## src/rtl/uart_loader.sv

```systemverilog
`timescale 1ns/1ps
// uart_loader: parses a SYNC/ADDR/LEN/payload/CHK byte frame from the UART receiver and
// writes the payload to RAM as 16-bit (or trailing 8-bit) writes while holding the core in reset.
module uart_loader #(
    parameter logic [7:0] SYNC_BYTE      = 8'hA5,
    parameter int         TIMEOUT_CYCLES = 100000,
    parameter int         TIMEOUT_W      = 17
) (
    input  logic        I_clk,
    input  logic        I_reset,
    input  logic        I_rx_data_ready,
    input  logic [7:0]  I_rx_data,
    input  logic        I_MEM_ready,
    input  logic        I_MEM_data_ready,
    output logic        O_MEM_exec,
    output logic        O_MEM_write,
    output logic [1:0]  O_MEM_size,
    output logic [15:0] O_MEM_addr,
    output logic [15:0] O_MEM_data_out,
    output logic        O_busy,
    output logic        O_done,
    output logic        O_error,
    output logic        O_hold_core
);
    typedef enum logic [3:0] {
        S_IDLE    = 4'd0,
        S_ADDR_LO = 4'd1,
        S_ADDR_HI = 4'd2,
        S_LEN_LO  = 4'd3,
        S_LEN_HI  = 4'd4,
        S_DATA_LO = 4'd5,
        S_DATA_HI = 4'd6,
        S_REQ     = 4'd7,
        S_WAIT    = 4'd8,
        S_CHECK   = 4'd9
    } state_t;

    localparam logic [TIMEOUT_W-1:0] TIMEOUT_LIMIT = TIMEOUT_W'(TIMEOUT_CYCLES);

    state_t               r_state, w_state_nxt;
    logic                 r_buf_valid;
    logic [7:0]           r_buf_data;
    logic [15:0]          r_addr, w_addr_nxt;
    logic [15:0]          r_remain, w_remain_nxt;
    logic [7:0]           r_chk, w_chk_nxt;
    logic [15:0]          r_data, w_data_nxt;
    logic [1:0]           r_size, w_size_nxt;
    logic                 r_exec, w_exec_nxt;
    logic                 r_busy, w_busy_nxt;
    logic                 r_done, w_done_nxt;
    logic                 r_error, w_error_nxt;
    logic [TIMEOUT_W-1:0] r_timer, w_timer_nxt;

    logic                 w_byte_state;
    logic                 w_consume;
    logic                 w_overrun;
    logic                 w_timeout;
    logic [TIMEOUT_W-1:0] w_timer_inc;
    logic [15:0]          w_remain_dec;

    // The buffer is only drained in states that take a byte; REQ/WAIT leave it parked.
    assign w_byte_state = (r_state != S_REQ) && (r_state != S_WAIT);
    assign w_consume    = r_buf_valid && w_byte_state;
    assign w_overrun    = I_rx_data_ready && r_buf_valid && !w_consume;
    assign w_timer_inc  = r_timer + TIMEOUT_W'(1);
    assign w_timeout    = (r_state != S_IDLE) && w_byte_state && !w_consume
                          && (w_timer_inc == TIMEOUT_LIMIT);
    assign w_remain_dec = r_remain - ((r_size == 2'd1) ? 16'd2 : 16'd1);

    // Single-entry receive byte buffer with valid flag.
    always_ff @(posedge I_clk or negedge I_reset) begin
        if (!I_reset) begin
            r_buf_valid <= 1'b0;
            r_buf_data  <= 8'h00;
        end else if (w_overrun) begin
            r_buf_valid <= 1'b0;
        end else if (I_rx_data_ready) begin
            r_buf_valid <= 1'b1;
            r_buf_data  <= I_rx_data;
        end else if (w_consume) begin
            r_buf_valid <= 1'b0;
        end else begin
            r_buf_valid <= r_buf_valid;
        end
    end

    // FSM state and datapath registers.
    always_ff @(posedge I_clk or negedge I_reset) begin
        if (!I_reset) begin
            r_state  <= S_IDLE;
            r_addr   <= 16'h0000;
            r_remain <= 16'h0000;
            r_chk    <= 8'h00;
            r_data   <= 16'h0000;
            r_size   <= 2'd0;
            r_exec   <= 1'b0;
            r_busy   <= 1'b0;
            r_done   <= 1'b0;
            r_error  <= 1'b0;
            r_timer  <= '0;
        end else begin
            r_state  <= w_state_nxt;
            r_addr   <= w_addr_nxt;
            r_remain <= w_remain_nxt;
            r_chk    <= w_chk_nxt;
            r_data   <= w_data_nxt;
            r_size   <= w_size_nxt;
            r_exec   <= w_exec_nxt;
            r_busy   <= w_busy_nxt;
            r_done   <= w_done_nxt;
            r_error  <= w_error_nxt;
            r_timer  <= w_timer_nxt;
        end
    end

    // Next-state and datapath update logic.
    always_comb begin
        w_state_nxt  = r_state;
        w_addr_nxt   = r_addr;
        w_remain_nxt = r_remain;
        w_chk_nxt    = r_chk;
        w_data_nxt   = r_data;
        w_size_nxt   = r_size;
        w_exec_nxt   = 1'b0;
        w_busy_nxt   = r_busy;
        w_done_nxt   = r_done;
        w_error_nxt  = r_error;
        if ((r_state == S_IDLE) || !w_byte_state || w_consume) begin
            w_timer_nxt = '0;
        end else begin
            w_timer_nxt = w_timer_inc;
        end

        case (r_state)
            S_REQ: begin
                if (I_MEM_ready) begin
                    w_exec_nxt  = 1'b1;
                    w_state_nxt = S_WAIT;
                end else begin
                    w_exec_nxt  = 1'b0;
                end
            end
            S_WAIT: begin
                if (I_MEM_data_ready) begin
                    w_addr_nxt   = r_addr + 16'd2;
                    w_remain_nxt = w_remain_dec;
                    w_state_nxt  = (w_remain_dec == 16'd0) ? S_CHECK : S_DATA_LO;
                end else begin
                    w_state_nxt  = S_WAIT;
                end
            end
            default: begin
                if (w_consume) begin
                    case (r_state)
                        S_IDLE: begin
                            if (r_buf_data == SYNC_BYTE) begin
                                w_busy_nxt  = 1'b1;
                                w_done_nxt  = 1'b0;
                                w_error_nxt = 1'b0;
                                w_chk_nxt   = 8'h00;
                                w_state_nxt = S_ADDR_LO;
                            end else begin
                                w_state_nxt = S_IDLE;
                            end
                        end
                        S_ADDR_LO: begin
                            w_addr_nxt  = {r_addr[15:8], r_buf_data};
                            w_state_nxt = S_ADDR_HI;
                        end
                        S_ADDR_HI: begin
                            w_addr_nxt  = {r_buf_data, r_addr[7:0]};
                            w_state_nxt = S_LEN_LO;
                        end
                        S_LEN_LO: begin
                            w_remain_nxt = {r_remain[15:8], r_buf_data};
                            w_state_nxt  = S_LEN_HI;
                        end
                        S_LEN_HI: begin
                            w_remain_nxt = {r_buf_data, r_remain[7:0]};
                            w_state_nxt  = ({r_buf_data, r_remain[7:0]} == 16'd0) ? S_CHECK : S_DATA_LO;
                        end
                        S_DATA_LO: begin
                            w_chk_nxt  = r_chk + r_buf_data;
                            w_data_nxt = {8'h00, r_buf_data};
                            if (r_remain == 16'd1) begin
                                w_size_nxt  = 2'd0;
                                w_state_nxt = S_REQ;
                            end else begin
                                w_state_nxt = S_DATA_HI;
                            end
                        end
                        S_DATA_HI: begin
                            w_chk_nxt   = r_chk + r_buf_data;
                            w_data_nxt  = {r_buf_data, r_data[7:0]};
                            w_size_nxt  = 2'd1;
                            w_state_nxt = S_REQ;
                        end
                        S_CHECK: begin
                            if (r_buf_data == r_chk) begin
                                w_done_nxt  = 1'b1;
                            end else begin
                                w_error_nxt = 1'b1;
                            end
                            w_busy_nxt  = 1'b0;
                            w_state_nxt = S_IDLE;
                        end
                        default: begin
                            w_state_nxt = S_IDLE;
                        end
                    endcase
                end else begin
                    w_state_nxt = r_state;
                end
            end
        endcase

        // Aborts override everything; completed writes are left in place.
        if (w_overrun || w_timeout) begin
            w_state_nxt = S_IDLE;
            w_error_nxt = 1'b1;
            w_busy_nxt  = 1'b0;
            w_exec_nxt  = 1'b0;
        end else begin
            w_timer_nxt = w_timer_nxt;
        end
    end

    assign O_MEM_exec     = r_exec;
    assign O_MEM_write    = r_busy;
    assign O_MEM_size     = r_size;
    assign O_MEM_addr     = r_addr;
    assign O_MEM_data_out = r_data;
    assign O_busy         = r_busy;
    assign O_done         = r_done;
    assign O_error        = r_error;
    assign O_hold_core    = r_busy;

endmodule

```

## config.mk

```make
export PLATFORM = ihp-sg13g2
export DESIGN_NAME = uart_loader
export DESIGN_NICKNAME = d
export VERILOG_FILES = /design/src/rtl/uart_loader.sv
export SDC_FILE = /design/constraint.sdc
export NUM_CORES = 1
export LEC_CHECK = 0
export ABC_AREA = 1
export BUFFER_PORTS_ARGS = -buffer_cell sg13g2_buf_2
export CORE_MARGIN = 25
export CORE_UTILIZATION = 54
export CTS_BUF_LIST = sg13g2_buf_8
export CTS_CLUSTER_DIAMETER = 60
export CTS_CLUSTER_SIZE = 4
export DETAILED_ROUTE_END_ITERATION = 7
export GPL_TIMING_DRIVEN = 0
export PLACE_DENSITY = 0.8
export SYNTH_ARGS = -nofsm -noshare
export SYNTH_HDL_FRONTEND = slang
export SYNTH_SLANG_ARGS = --single-unit
```

## constraint.sdc

```tcl
create_clock -name I_clk -period 1.5 [get_ports I_clk]
set_clock_uncertainty 0.15 [all_clocks]
set_input_delay 0.3 -clock I_clk [delete_from_list [all_inputs] [get_ports I_clk]]
set_output_delay 0.3 -clock I_clk [all_outputs]
set_load 0.05 [all_outputs]
```

==> impl_metrics.csv, run 1 <==
group,metric,value,unit
status,outcome,"finished with violations",
status,violations,"max-fanout violations, negative setup slack",
setup_path,worst-path-buf-inv,2,
min_path,hp-class,"in2reg",
route,drt_iter0_drc,607,
logic_synthesis,synth_comb_area_leader,"simple AND/OR/NAND/NOR gates",
logic_synthesis,synthDominantCellAreaShare,49.6,%
clocking,clock_latency,0.24,ns
setup_path,cp_cell_sequence,"buf_4, a21oi_2, nand2_2, nor2_2, nand2_2, nor2b_2, nand3_1, xnor2_1, nand3_1, buf_1, nand2_1, a22oi_1, nor2b_1",
sta,tns,-5.53,ns
setup_path,r2r_cells,13,
placed_design,placed_cells,721,
sta,setup_violations,56,
sta,layout_setup_ws,-0.280,ns
cells_and_area,antenna_cells,0,
cells_and_area,drive_gt1_share,29.9,%
route,via_per_inst,6.49,
logic_synthesis,synth_cell_types,28,
logic_synthesis,yosysTopAreaCell,"dfrbpq_1",
route,ant_nets,0,
sta,slew-limit-headroom,89.6,%
route,wl_per_cell,28.1,um
floorplanning,tap_cells,0,
setup_path,cp.required,1.46,ns
logic_synthesis,syn_area,9000,um^2
sta,period_share,119,%
logic_synthesis,syn_nets,644,
logic_synthesis,ys_seq_area_share,49.6,%
min_path,min_to,"r_buf_data[5]",
setup_path,max_stage_delay,0.17,ns
floorplanning,initial_utilization,56.1,%
logic_synthesis,synth_warnings,1,
setup_path,r2r-end,"r_state[2]",
pwr,p_per_area,925,nW/um^2
floorplanning,io_pins,53,
logic_synthesis,synth-compound-area-share,14.2,%
cells_and_area,nFillCells,602,
setup_path,cp-end-kind,"flip-flop",
route,via_count,5740,
setup_path,path_max_fanout,6,
clocking,clockRootBuffer,"buf_8",
cells_and_area,fin_cells,885,
floorplanning,die_area,32100,um^2
grt,grt_overflow_total,0,
floorplanning,rows,33,
sta,tightestPinTransition,0.262,ns
grt,grt_pass1_vias,5186,
job,drv_cap,0,
placed_design,place_congestion,0.499,
logic_synthesis,synth_xor_area_share,4.03,%
floorplanning,fp.dieH,179,um
sta,hold_viol_final,0,
placed_design,dp_slack,-0.613,ns
sta,drv_slew,0,
grt,use_metal4,1.02,%
route,firstDrtPassIters,5,
logic_synthesis,muxShareOfSynthArea,0,%
logic_synthesis,syn_inst,631,
min_path,hp-start,"I_rx_data[5]",
grt,grtUsagemetal2,24.8,%
placed_design,hpwl,15200,um
grt,antenna_found_initial,0,
logic_synthesis,postSynthAreaPerCell,14.3,um^2
grt,grt_busiest_layer,"Metal2",
clocking,clockBufferDepth,2,
min_path,hold_depth,3,
route,drcViolationCount,0,
setup_path,ff2ff_setup_slack,-0.28,ns
sta,drv_fanout,1,
logic_synthesis,ys_ff_latch,91,
setup_path,path_class,"reg2reg",
grt,grt.total_usage,9.50,%
logic_synthesis,ys_top_cells_by_area,"dfrbpq_1, nand2_1, inv_1",
clocking,cts_buffers,17,
floorplanning,coreArea,16000,um^2
sta,min_period,1.78,ns
sta,fmax,562,MHz
placed_design,dpl_cell_area,9800,um^2
logic_synthesis,synth-simple-area-share,24.3,%
clocking,cts_tree,"done",
floorplanning,die_x,179,um
setup_path,crit_family,"simple AND/OR/NAND/NOR gates",
grt,grt_max_degree,17,
clocking,path_clk_slew,0.04,ns
clocking,htree_levels,4,
placed_design,port-buffer-count,51,
setup_path,timing.rr.start,"r_remain[0]",
grt,metal3_usage,13.6,%
pwr,vdd_drop_max,0.0153,V
grt,grt_pass1_wl,34600,um
setup_path,cp_data_arrival_time,1.74,ns
setup_path,crit_slowest_cell,"dfrbpq_1",
cells_and_area,fin_nets,885,
sta,rsz0062_at_grt,"true",
cells_and_area,design_area,12300,um^2
cells_and_area,areaGrowthSynthToFinish,36.9,%
clocking,clock-sinks,91,
setup_path,critPathLaunchType,"flip-flop",
pwr,leakage,0.345,uW
route,routed_wl,24900,um
[power breakdown]
group	internal, uW	switching [uW]
combinational	2000	2990
sequential	4440	415
clock	857	693
total	7300	4100
[Yosys cell counts]
library cell and n:
nand3_1 40, nand3b_1 1, nand2_1 89, nand4_1 4
a221oi_1 4, xnor2_1 18, o21ai_1 47, a21oi_1 50
nand2b_1 13, nor4_1 10, nor3_1 13, a22oi_1 28
a21o_1 3, nor3_2 2, tielo 1, nor2_2 6
xor2_1 7, nor2b_1 11, buf_1 22, inv_1 91
dfrbpq_1 91, buf_4 1, buf_2 4, and2_1 3
or2_1 1, nand2_2 5, and3_1 1, nor2_1 65
[what timing repair did]
item / CTS / global route
pin swaps: 26 / 61
gates resized for setup: 95 / 126
hold buffers: 0 / 0
setup buffers: 86 / 82
endpoints found under the setup margin: 90 / 82
[tightest hold or removal path, cell delays in order]
cell and delay, ns:
buf_2 0.06, nor2_1 0.06, a21oi_1 0.03
[per-layer routing]
layer,share of wire [%],wire length [um]
Metal2,49,12200
Metal3,39,9610
Metal4,12,3060
Metal5,0.17,42
[cell type report]
type | count | area (um^2) | area share, %
Buffer | 19 | 232 | 1.89
Clock buffer | 17 | 401 | 3.26
Clock inverter | 15 | 81.6 | 0.663
Inverter | 91 | 555 | 4.51
Multi-Input combinational cell | 421 | 4180 | 33.9
Sequential cell | 91 | 4490 | 36.5
Tie cell | 1 | 7.26 | 0.0589
Timing Repair Buffer | 230 | 2370 | 19.3
[how the worst max path moves through the flow]
stage,start,to,slack [ns],cells past startpoint
after floorplan,O_MEM_addr[1],O_MEM_addr[15],-0.16,14
final,r_remain[0],r_state[2],-0.28,13
after global placement,r_timer[0],O_MEM_exec,-0.36,11
after global routing,r_timer[0],r_state[0],-0.40,13
after detailed placement,r_state[0],O_MEM_data_out[5],-0.61,14
after CTS,r_timer[1],r_state[1],-0.27,14
[registers in the layout, summed over array words and instances, names as in the netlist]
name / flops
r_timer: 17
O_MEM_addr: 16
O_MEM_data_out: 16
r_remain: 16
r_buf_data: 8
r_chk: 8
r_state: 4
O_MEM_exec: 1
O_MEM_size: 1
O_MEM_write: 1
O_done: 1
O_error: 1
r_buf_valid: 1
[placed cells by master (no fill, tap or decap), types with 4 or more instances in the layout]
| master | Yosys | routed |
|---|---|---|
| a21oi_1 | 50 | 36 |
| a21oi_2 | 0 | 14 |
| a221oi_1 | 4 | 4 |
| a22oi_1 | 28 | 28 |
| buf_1 | 22 | 134 |
| buf_16 | 0 | 5 |
| buf_2 | 4 | 75 |
| buf_4 | 1 | 11 |
| buf_8 | 0 | 41 |
| dfrbpq_1 | 91 | 73 |
| dfrbpq_2 | 0 | 18 |
| inv_1 | 91 | 85 |
| inv_2 | 0 | 15 |
| inv_4 | 0 | 6 |
| nand2_1 | 89 | 58 |
| nand2_2 | 5 | 36 |
| nand2b_1 | 13 | 12 |
| nand3_1 | 40 | 40 |
| nand4_1 | 4 | 4 |
| nor2_1 | 65 | 37 |
| nor2_2 | 6 | 34 |
| nor2b_1 | 11 | 9 |
| nor3_1 | 13 | 11 |
| nor3_2 | 2 | 4 |
| nor4_1 | 10 | 7 |
| o21ai_1 | 47 | 47 |
| xnor2_1 | 18 | 18 |
| xor2_1 | 7 | 7 |
[kinds of logic after synthesis]
logic type,Yosys count
xor+xnor,25
flops,91
other cells,1
compound gates,132
simple gates,264
buf+inv,118
[per-stage QoR]
stage,total power (uW),hold slack [ns],util (%)
after floorplan,7230,0.0975,-
after global placement,8090,0.104,59.3
after detailed placement,8330,0.108,61.1
after CTS,10300,0.0830,69.8
after global routing,11900,0.0786,76.8
final,11400,0.0899,76.8
Power figures use the tool's default switching activity.
==> inputs of run 2 (changes only) <==
Settings changed: ABC_AREA 1 to 0, CORE_ASPECT_RATIO set to 1.1, CORE_UTILIZATION 54 to 55.
==> impl_metrics.csv, run 2 <==
group,metric,value,unit
status,outcome,"finished with violations",
status,violations,"max-fanout violations, negative setup slack",
floorplanning,coreArea,17200,um^2
setup_path,cp_cell_sequence,"and4_1, nand4_1, buf_4, buf_8, buf_4, o21ai_1, o21ai_1, nand4_1, o21ai_1, buf_4, nor3_1",
sta,setup_violations,25,
cells_and_area,largest_reg_flops,17,
setup_path,cp-end-kind,"flip-flop",
logic_synthesis,yosysTopAreaCell,"dfrbpq_1",
route,wl_metal3,10500,um
floorplanning,tap_cells,0,
cells_and_area,areaGrowthSynthToFinish,34.5,%
cells_and_area,antenna_cells,0,
sta,drv_fanout,1,
setup_path,cp.required,1.45,ns
sta,tightestPinTransition,0.270,ns
sta,min_period,1.67,ns
route,firstDrtPassIters,5,
setup_path,cp_data_arrival_time,1.61,ns
logic_synthesis,synth_commonest_cells,"o21ai_1, dfrbpq_1, nor2_1",
grt,antenna_found_initial,0,
min_path,hp-class,"in2reg",
placed_design,dpl_cell_area,10600,um^2
sta,hold_viol_final,0,
sta,period_share,111,%
route,topRoutingLayerUsed,"Metal5",
floorplanning,initial_utilization,56.7,%
sta,tns,-2.01,ns
logic_synthesis,synth_cell_types,37,
route,wl_metal4,3630,um
logic_synthesis,ys.flop_type,"dfrbpq_1",
floorplanning,rows,36,
grt,grt_pass1_wl,35800,um
cells_and_area,layout_commonest_cell,"buf_1",
logic_synthesis,syn_area,9740,um^2
pwr,leakage,0.383,uW
floorplanning,die_area,33500,um^2
floorplanning,die_x,177,um
logic_synthesis,synthDominantCellAreaShare,45.8,%
clocking,clockRootBuffer,"buf_8",
sta,slew-limit-headroom,89.2,%
floorplanning,fp.dieH,190,um
logic_synthesis,synth-compound-area-share,18.2,%
clocking,clockBufferDepth,2,
logic_synthesis,ys_top_cells_by_area,"dfrbpq_1, o21ai_1, nor2_1",
clocking,path_clk_slew,0.04,ns
route,ant_nets,0,
placed_design,place_congestion,0.514,
floorplanning,io_pins,53,
logic_synthesis,syn_nets,662,
placed_design,dp_slack,-0.538,ns
clocking,clock-sinks,91,
logic_synthesis,ys_ff_latch,91,
setup_path,critPathLaunchType,"flip-flop",
route,wl_metal2,13700,um
clocking,cts_tree,"done",
sta,fmax,599,MHz
route,drt_iter0_drc,585,
logic_synthesis,postSynthAreaPerCell,15.0,um^2
route,routed_wl,27900,um
route,via_count,6346,
cells_and_area,max_flop_register,"r_timer",
sta,layout_setup_ws,-0.168,ns
setup_path,path_class,"reg2reg",
logic_synthesis,synth_warnings,1,
setup_path,path_max_fanout,7,
logic_synthesis,yosysMostFrequentCell,"o21ai_1",
cells_and_area,fin_nets,903,
logic_synthesis,synth_xor_area_share,3.58,%
logic_synthesis,synth_comb_area_leader,"simple AND/OR/NAND/NOR gates",
cells_and_area,drive_gt1_share,26.0,%
logic_synthesis,muxShareOfSynthArea,1.86,%
logic_synthesis,synth-simple-area-share,22.6,%
clocking,cts_buffers,17,
job,drv_cap,0,
setup_path,max_stage_delay,0.19,ns
clocking,clock_latency,0.24,ns
clocking,ctsHoldBuffers,0,
min_path,hold_depth,2,
sta,rsz0062_at_grt,"true",
cells_and_area,nFillCells,634,
route,via_per_inst,7.03,
grt,grt_max_degree,17,
placed_design,hpwl,16300,um
setup_path,crit_slowest_cell,"dfrbpq_2",
cells_and_area,final_cell_mix,"buf_1, o21ai_1, buf_2",
route,wl_per_cell,30.9,um
pwr,vdd_drop_max,0.0116,V
sta,drv_slew,0,
clocking,htree_levels,4,
grt,grt_overflow_total,0,
grt,grt_pass1_vias,5293,
logic_synthesis,ys_seq_area_share,45.8,%
sta,whs,0.0961,ns
logic_synthesis,syn_inst,649,
placed_design,port-buffer-count,51,
cells_and_area,design_area,13100,um^2
setup_path,r2r_cells,11,
route,drcViolationCount,0,
grt,grt.total_usage,9.27,%
pwr,p_per_area,881,nW/um^2
==> run 2: power by group <==
part,internal (uW),switching [uW]
Clock,857,679
Sequential,4280,439
Combinational,2310,2970
Total,7450,4090
==> run 2: layout make-up <==
| class | instances | area [um^2] | area share [%] |
|---|---|---|---|
| tie | 1 | 7.26 | 0.0554 |
| sequential | 91 | 4510 | 34.4 |
| clock inverter | 15 | 81.6 | 0.624 |
| multi-input combinational | 466 | 4750 | 36.3 |
| inverter | 35 | 194 | 1.48 |
| buffer | 42 | 675 | 5.15 |
| clock buffer | 17 | 401 | 3.06 |
| timing repair buffer | 236 | 2480 | 18.9 |
==> run 2: through the flow <==
step	total power (uW)	util, %	std cells
floorplan	7090	-	649
global placement	7940	59.4	700
detailed placement	8230	61.5	749
CTS	10400	69.8	827
global route	12000	76.2	903
finish	11500	76.2	903
==> run 2: path summary, 6_finish.rpt <==
check / from / endpoint / slack (ns)
worst max-delay path: r_timer[1] / O_MEM_write / -0.17
worst min-delay path: I_rx_data_ready / r_buf_valid / 0.1
worst max register to register: r_timer[1] / O_MEM_write / -0.17
worst min register to register: O_MEM_data_out[3] / O_MEM_data_out[3] / 0.14
max in group asynchronous: I_reset / O_MEM_data_out[4] / 0.26
min in group asynchronous: I_reset / r_remain[9] / 0.47
==> run 2: repair_timing <==
action / in CTS / in global routing
gates resized for setup: 110 / 94
setup endpoints to repair: 79 / 72
setup buffers: 51 / 89
pin swaps: 34 / 67
==> run 2: worst max-delay path, delay by kind of cell (launching register included) <==
| kind | cells | cell delay (ns) |
|---|---|---|
| AND/OR/NAND/NOR | 4 | 0.52 |
| flip-flops | 1 | 0.19 |
| AO/OA/AOI/OAI | 3 | 0.26 |
| buffers and inverters | 4 | 0.41 |
==> run 2: layer usage <==
metal | vias up | track usage [%]
Metal1 | 2816 | -
Metal2 | 2966 | 23.4
Metal3 | 552 | 13.6
Metal4 | 12 | 1.24
Metal5 | - | 0
==> run 2: cell families after synthesis <==
kind of cell           count (synthesis)
buffers and inverters                 91
AO/OA/AOI/OAI                        180
AND/OR/NAND/NOR                      252
flip-flops                            91
multiplexers                          10
other                                  1
XOR/XNOR                              24
==> inputs of run 3 (changes only) <==
Settings changed: CORE_MARGIN 25 to 20, CORE_UTILIZATION 55 to 54, CTS_BUF_LIST sg13g2_buf_8 to unset, PLACE_DENSITY 0.8 to 0.79.
==> impl_metrics.csv, run 3 (synthesized netlist as in run 2, its figures left out) <==
group,metric,value,unit
route,ant_nets,0,
placed_design,hpwl,16300,um
sta,period_share,108,%
clocking,cts_buffers,17,
clocking,htree_levels,4,
pwr,vdd_drop_max,0.0118,V
sta,fmax,617,MHz
grt,antenna_found_initial,0,
placed_design,port-buffer-count,51,
job,drv_cap,0,
cells_and_area,max_flop_register,"r_timer",
route,drt_iter0_drc,481,
pwr,fin_total_pwr,11300,uW
grt,grtUsagemetal2,26.6,%
floorplanning,tap_cells,0,
floorplanning,rows,36,
setup_path,cp-end-kind,"flip-flop",
cells_and_area,antenna_cells,0,
cells_and_area,postLayoutCoreUtil,75.5,%
sta,tns,-1.57,ns
clocking,clockRootBuffer,"buf_4",
clocking,cts_tree,"done",
grt,grt_pass1_wl,35500,um
setup_path,cp.required,1.59,ns
placed_design,place_congestion,0.520,
clocking,path_clk_slew,0.04,ns
status,outcome,"finished with violations",
setup_path,crit_slowest_cell,"nor4_1",
setup_path,path_max_fanout,7,
route,via_per_inst,6.92,
pwr,p_per_area,859,nW/um^2
route,wl_per_cell,30.0,um
grt,grt_max_degree,17,
cells_and_area,drive_gt1_share,24.2,%
cells_and_area,fin_nets,893,
floorplanning,die_x,168,um
floorplanning,coreArea,17400,um^2
clocking,clock_latency,0.35,ns
placed_design,dp_slack,-0.601,ns
grt,use_metal4,1.13,%
floorplanning,die_area,30400,um^2
clocking,clockBufferDepth,2,
sta,min_period,1.62,ns
sta,hold_viol_final,0,
setup_path,max_stage_delay,0.25,ns
sta,drv_slew,0,
cells_and_area,design_area,13100,um^2
sta,setup_violations,26,
status,violations,"max-fanout violations, negative setup slack",
grt,grt_busiest_layer,"Metal2",
floorplanning,io_pins,53,
setup_path,cp_cell_sequence,"and4_2, buf_1, nand2_1, nor4_1, nand4_1, o21ai_1, buf_4, a21o_1",
sta,drv_fanout,1,
cells_and_area,largest_reg_flops,17,
route,firstDrtPassIters,5,
cells_and_area,areaGrowthSynthToFinish,34.8,%
clocking,clock-sinks,91,
sta,rsz0062_at_grt,"true",
cells_and_area,final_cell_mix,"buf_1, o21ai_1, dfrbpq_1",
cells_and_area,nFillCells,656,
grt,metal3_usage,14.4,%
route,drcViolationCount,0,
setup_path,path_class,"reg2reg",
placed_design,dpl_cell_area,10600,um^2
sta,layout_setup_ws,-0.120,ns
floorplanning,fp.dieH,181,um
pwr,leakage,0.394,uW
sta,slew-limit-headroom,89.2,%
route,via_count,6183,
cells_and_area,layout_commonest_cell,"buf_1",
grt,grt.total_usage,10.2,%
sta,tightestPinTransition,0.270,ns
setup_path,critPathLaunchType,"flip-flop",
route,routed_wl,26800,um
setup_path,cp_data_arrival_time,1.71,ns
grt,grt_pass1_vias,5199,
floorplanning,initial_utilization,56.0,%
min_path,hp-class,"reg2reg",
grt,grt_overflow_total,0,
## run 3: changes by cell type in the layout (fill, tap and decap cells not counted), sizes merged
cell,before,now
buf,295,285
inv,50,40
dlygate4sd3,0,10
## run 3: power by group
part,total [uW],internal [uW],switching (uW)
combinational,4990,2170,2820
clock,1570,892,683
sequential,4710,4270,441
## run 3: timing repair
action | 4_1_cts | 5_1_grt
pin swaps | 27 | 54
hold buffers | 10 | 0
resized for setup | 110 | 71
gates cloned | 0 | 0
setup buffers | 47 | 71
endpoints found under the hold margin | 10 | 0
endpoints found under the setup margin | 79 | 69
## run 3: final cells by class
| cell class | count | area, um^2 | area share, % |
|---|---|---|---|
| Clock buffer | 27 | 464 | 3.54 |
| Timing Repair Buffer | 221 | 2480 | 18.9 |
| Tie cell | 1 | 7.26 | 0.0553 |
| Inverter | 35 | 191 | 1.45 |
| Multi-Input combinational cell | 466 | 4720 | 35.9 |
| Buffer | 47 | 735 | 5.60 |
| Sequential cell | 91 | 4500 | 34.3 |
| Clock inverter | 5 | 27.2 | 0.207 |
## run 3: through the flow
| stage | hold slack (ns) | instances |
|---|---|---|
| floorplan | 0.118 | 649 |
| global placement | 0.121 | 700 |
| detailed placement | 0.125 | 749 |
| CTS | 0.135 | 832 |
| global route | 0.158 | 893 |
| finish | 0.137 | 893 |
## run 3: worst paths after layout
| check | startpoint | end | slack (ns) | depth (start not counted) |
|---|---|---|---|---|
| worst max-delay path | r_timer[2] | O_error | -0.12 | 8 |
| worst min-delay path | O_MEM_data_out[2] | O_MEM_data_out[2] | 0.14 | 2 |
| worst max register to register | r_timer[2] | O_error | -0.12 | 8 |
| worst min register to register | O_MEM_data_out[2] | O_MEM_data_out[2] | 0.14 | 2 |
| max in group asynchronous | I_reset | O_MEM_data_out[1] | 0.45 | 4 |
| min in group asynchronous | I_reset | r_chk[7] | 0.17 | 2 |
## run 3: critical path: cells and delay by family (launching register included)
kind	cells	cell delay [ns]
buf+inv	2	0.27
simple gates	4	0.73
compound gates	2	0.16
flops	1	0.21
## run 3: per-layer routing
metal / share of wire, % / wire, um
Metal2: 49 / 13100
Metal3: 39 / 10500
Metal4: 12 / 3200
Metal5: 0.15 / 41
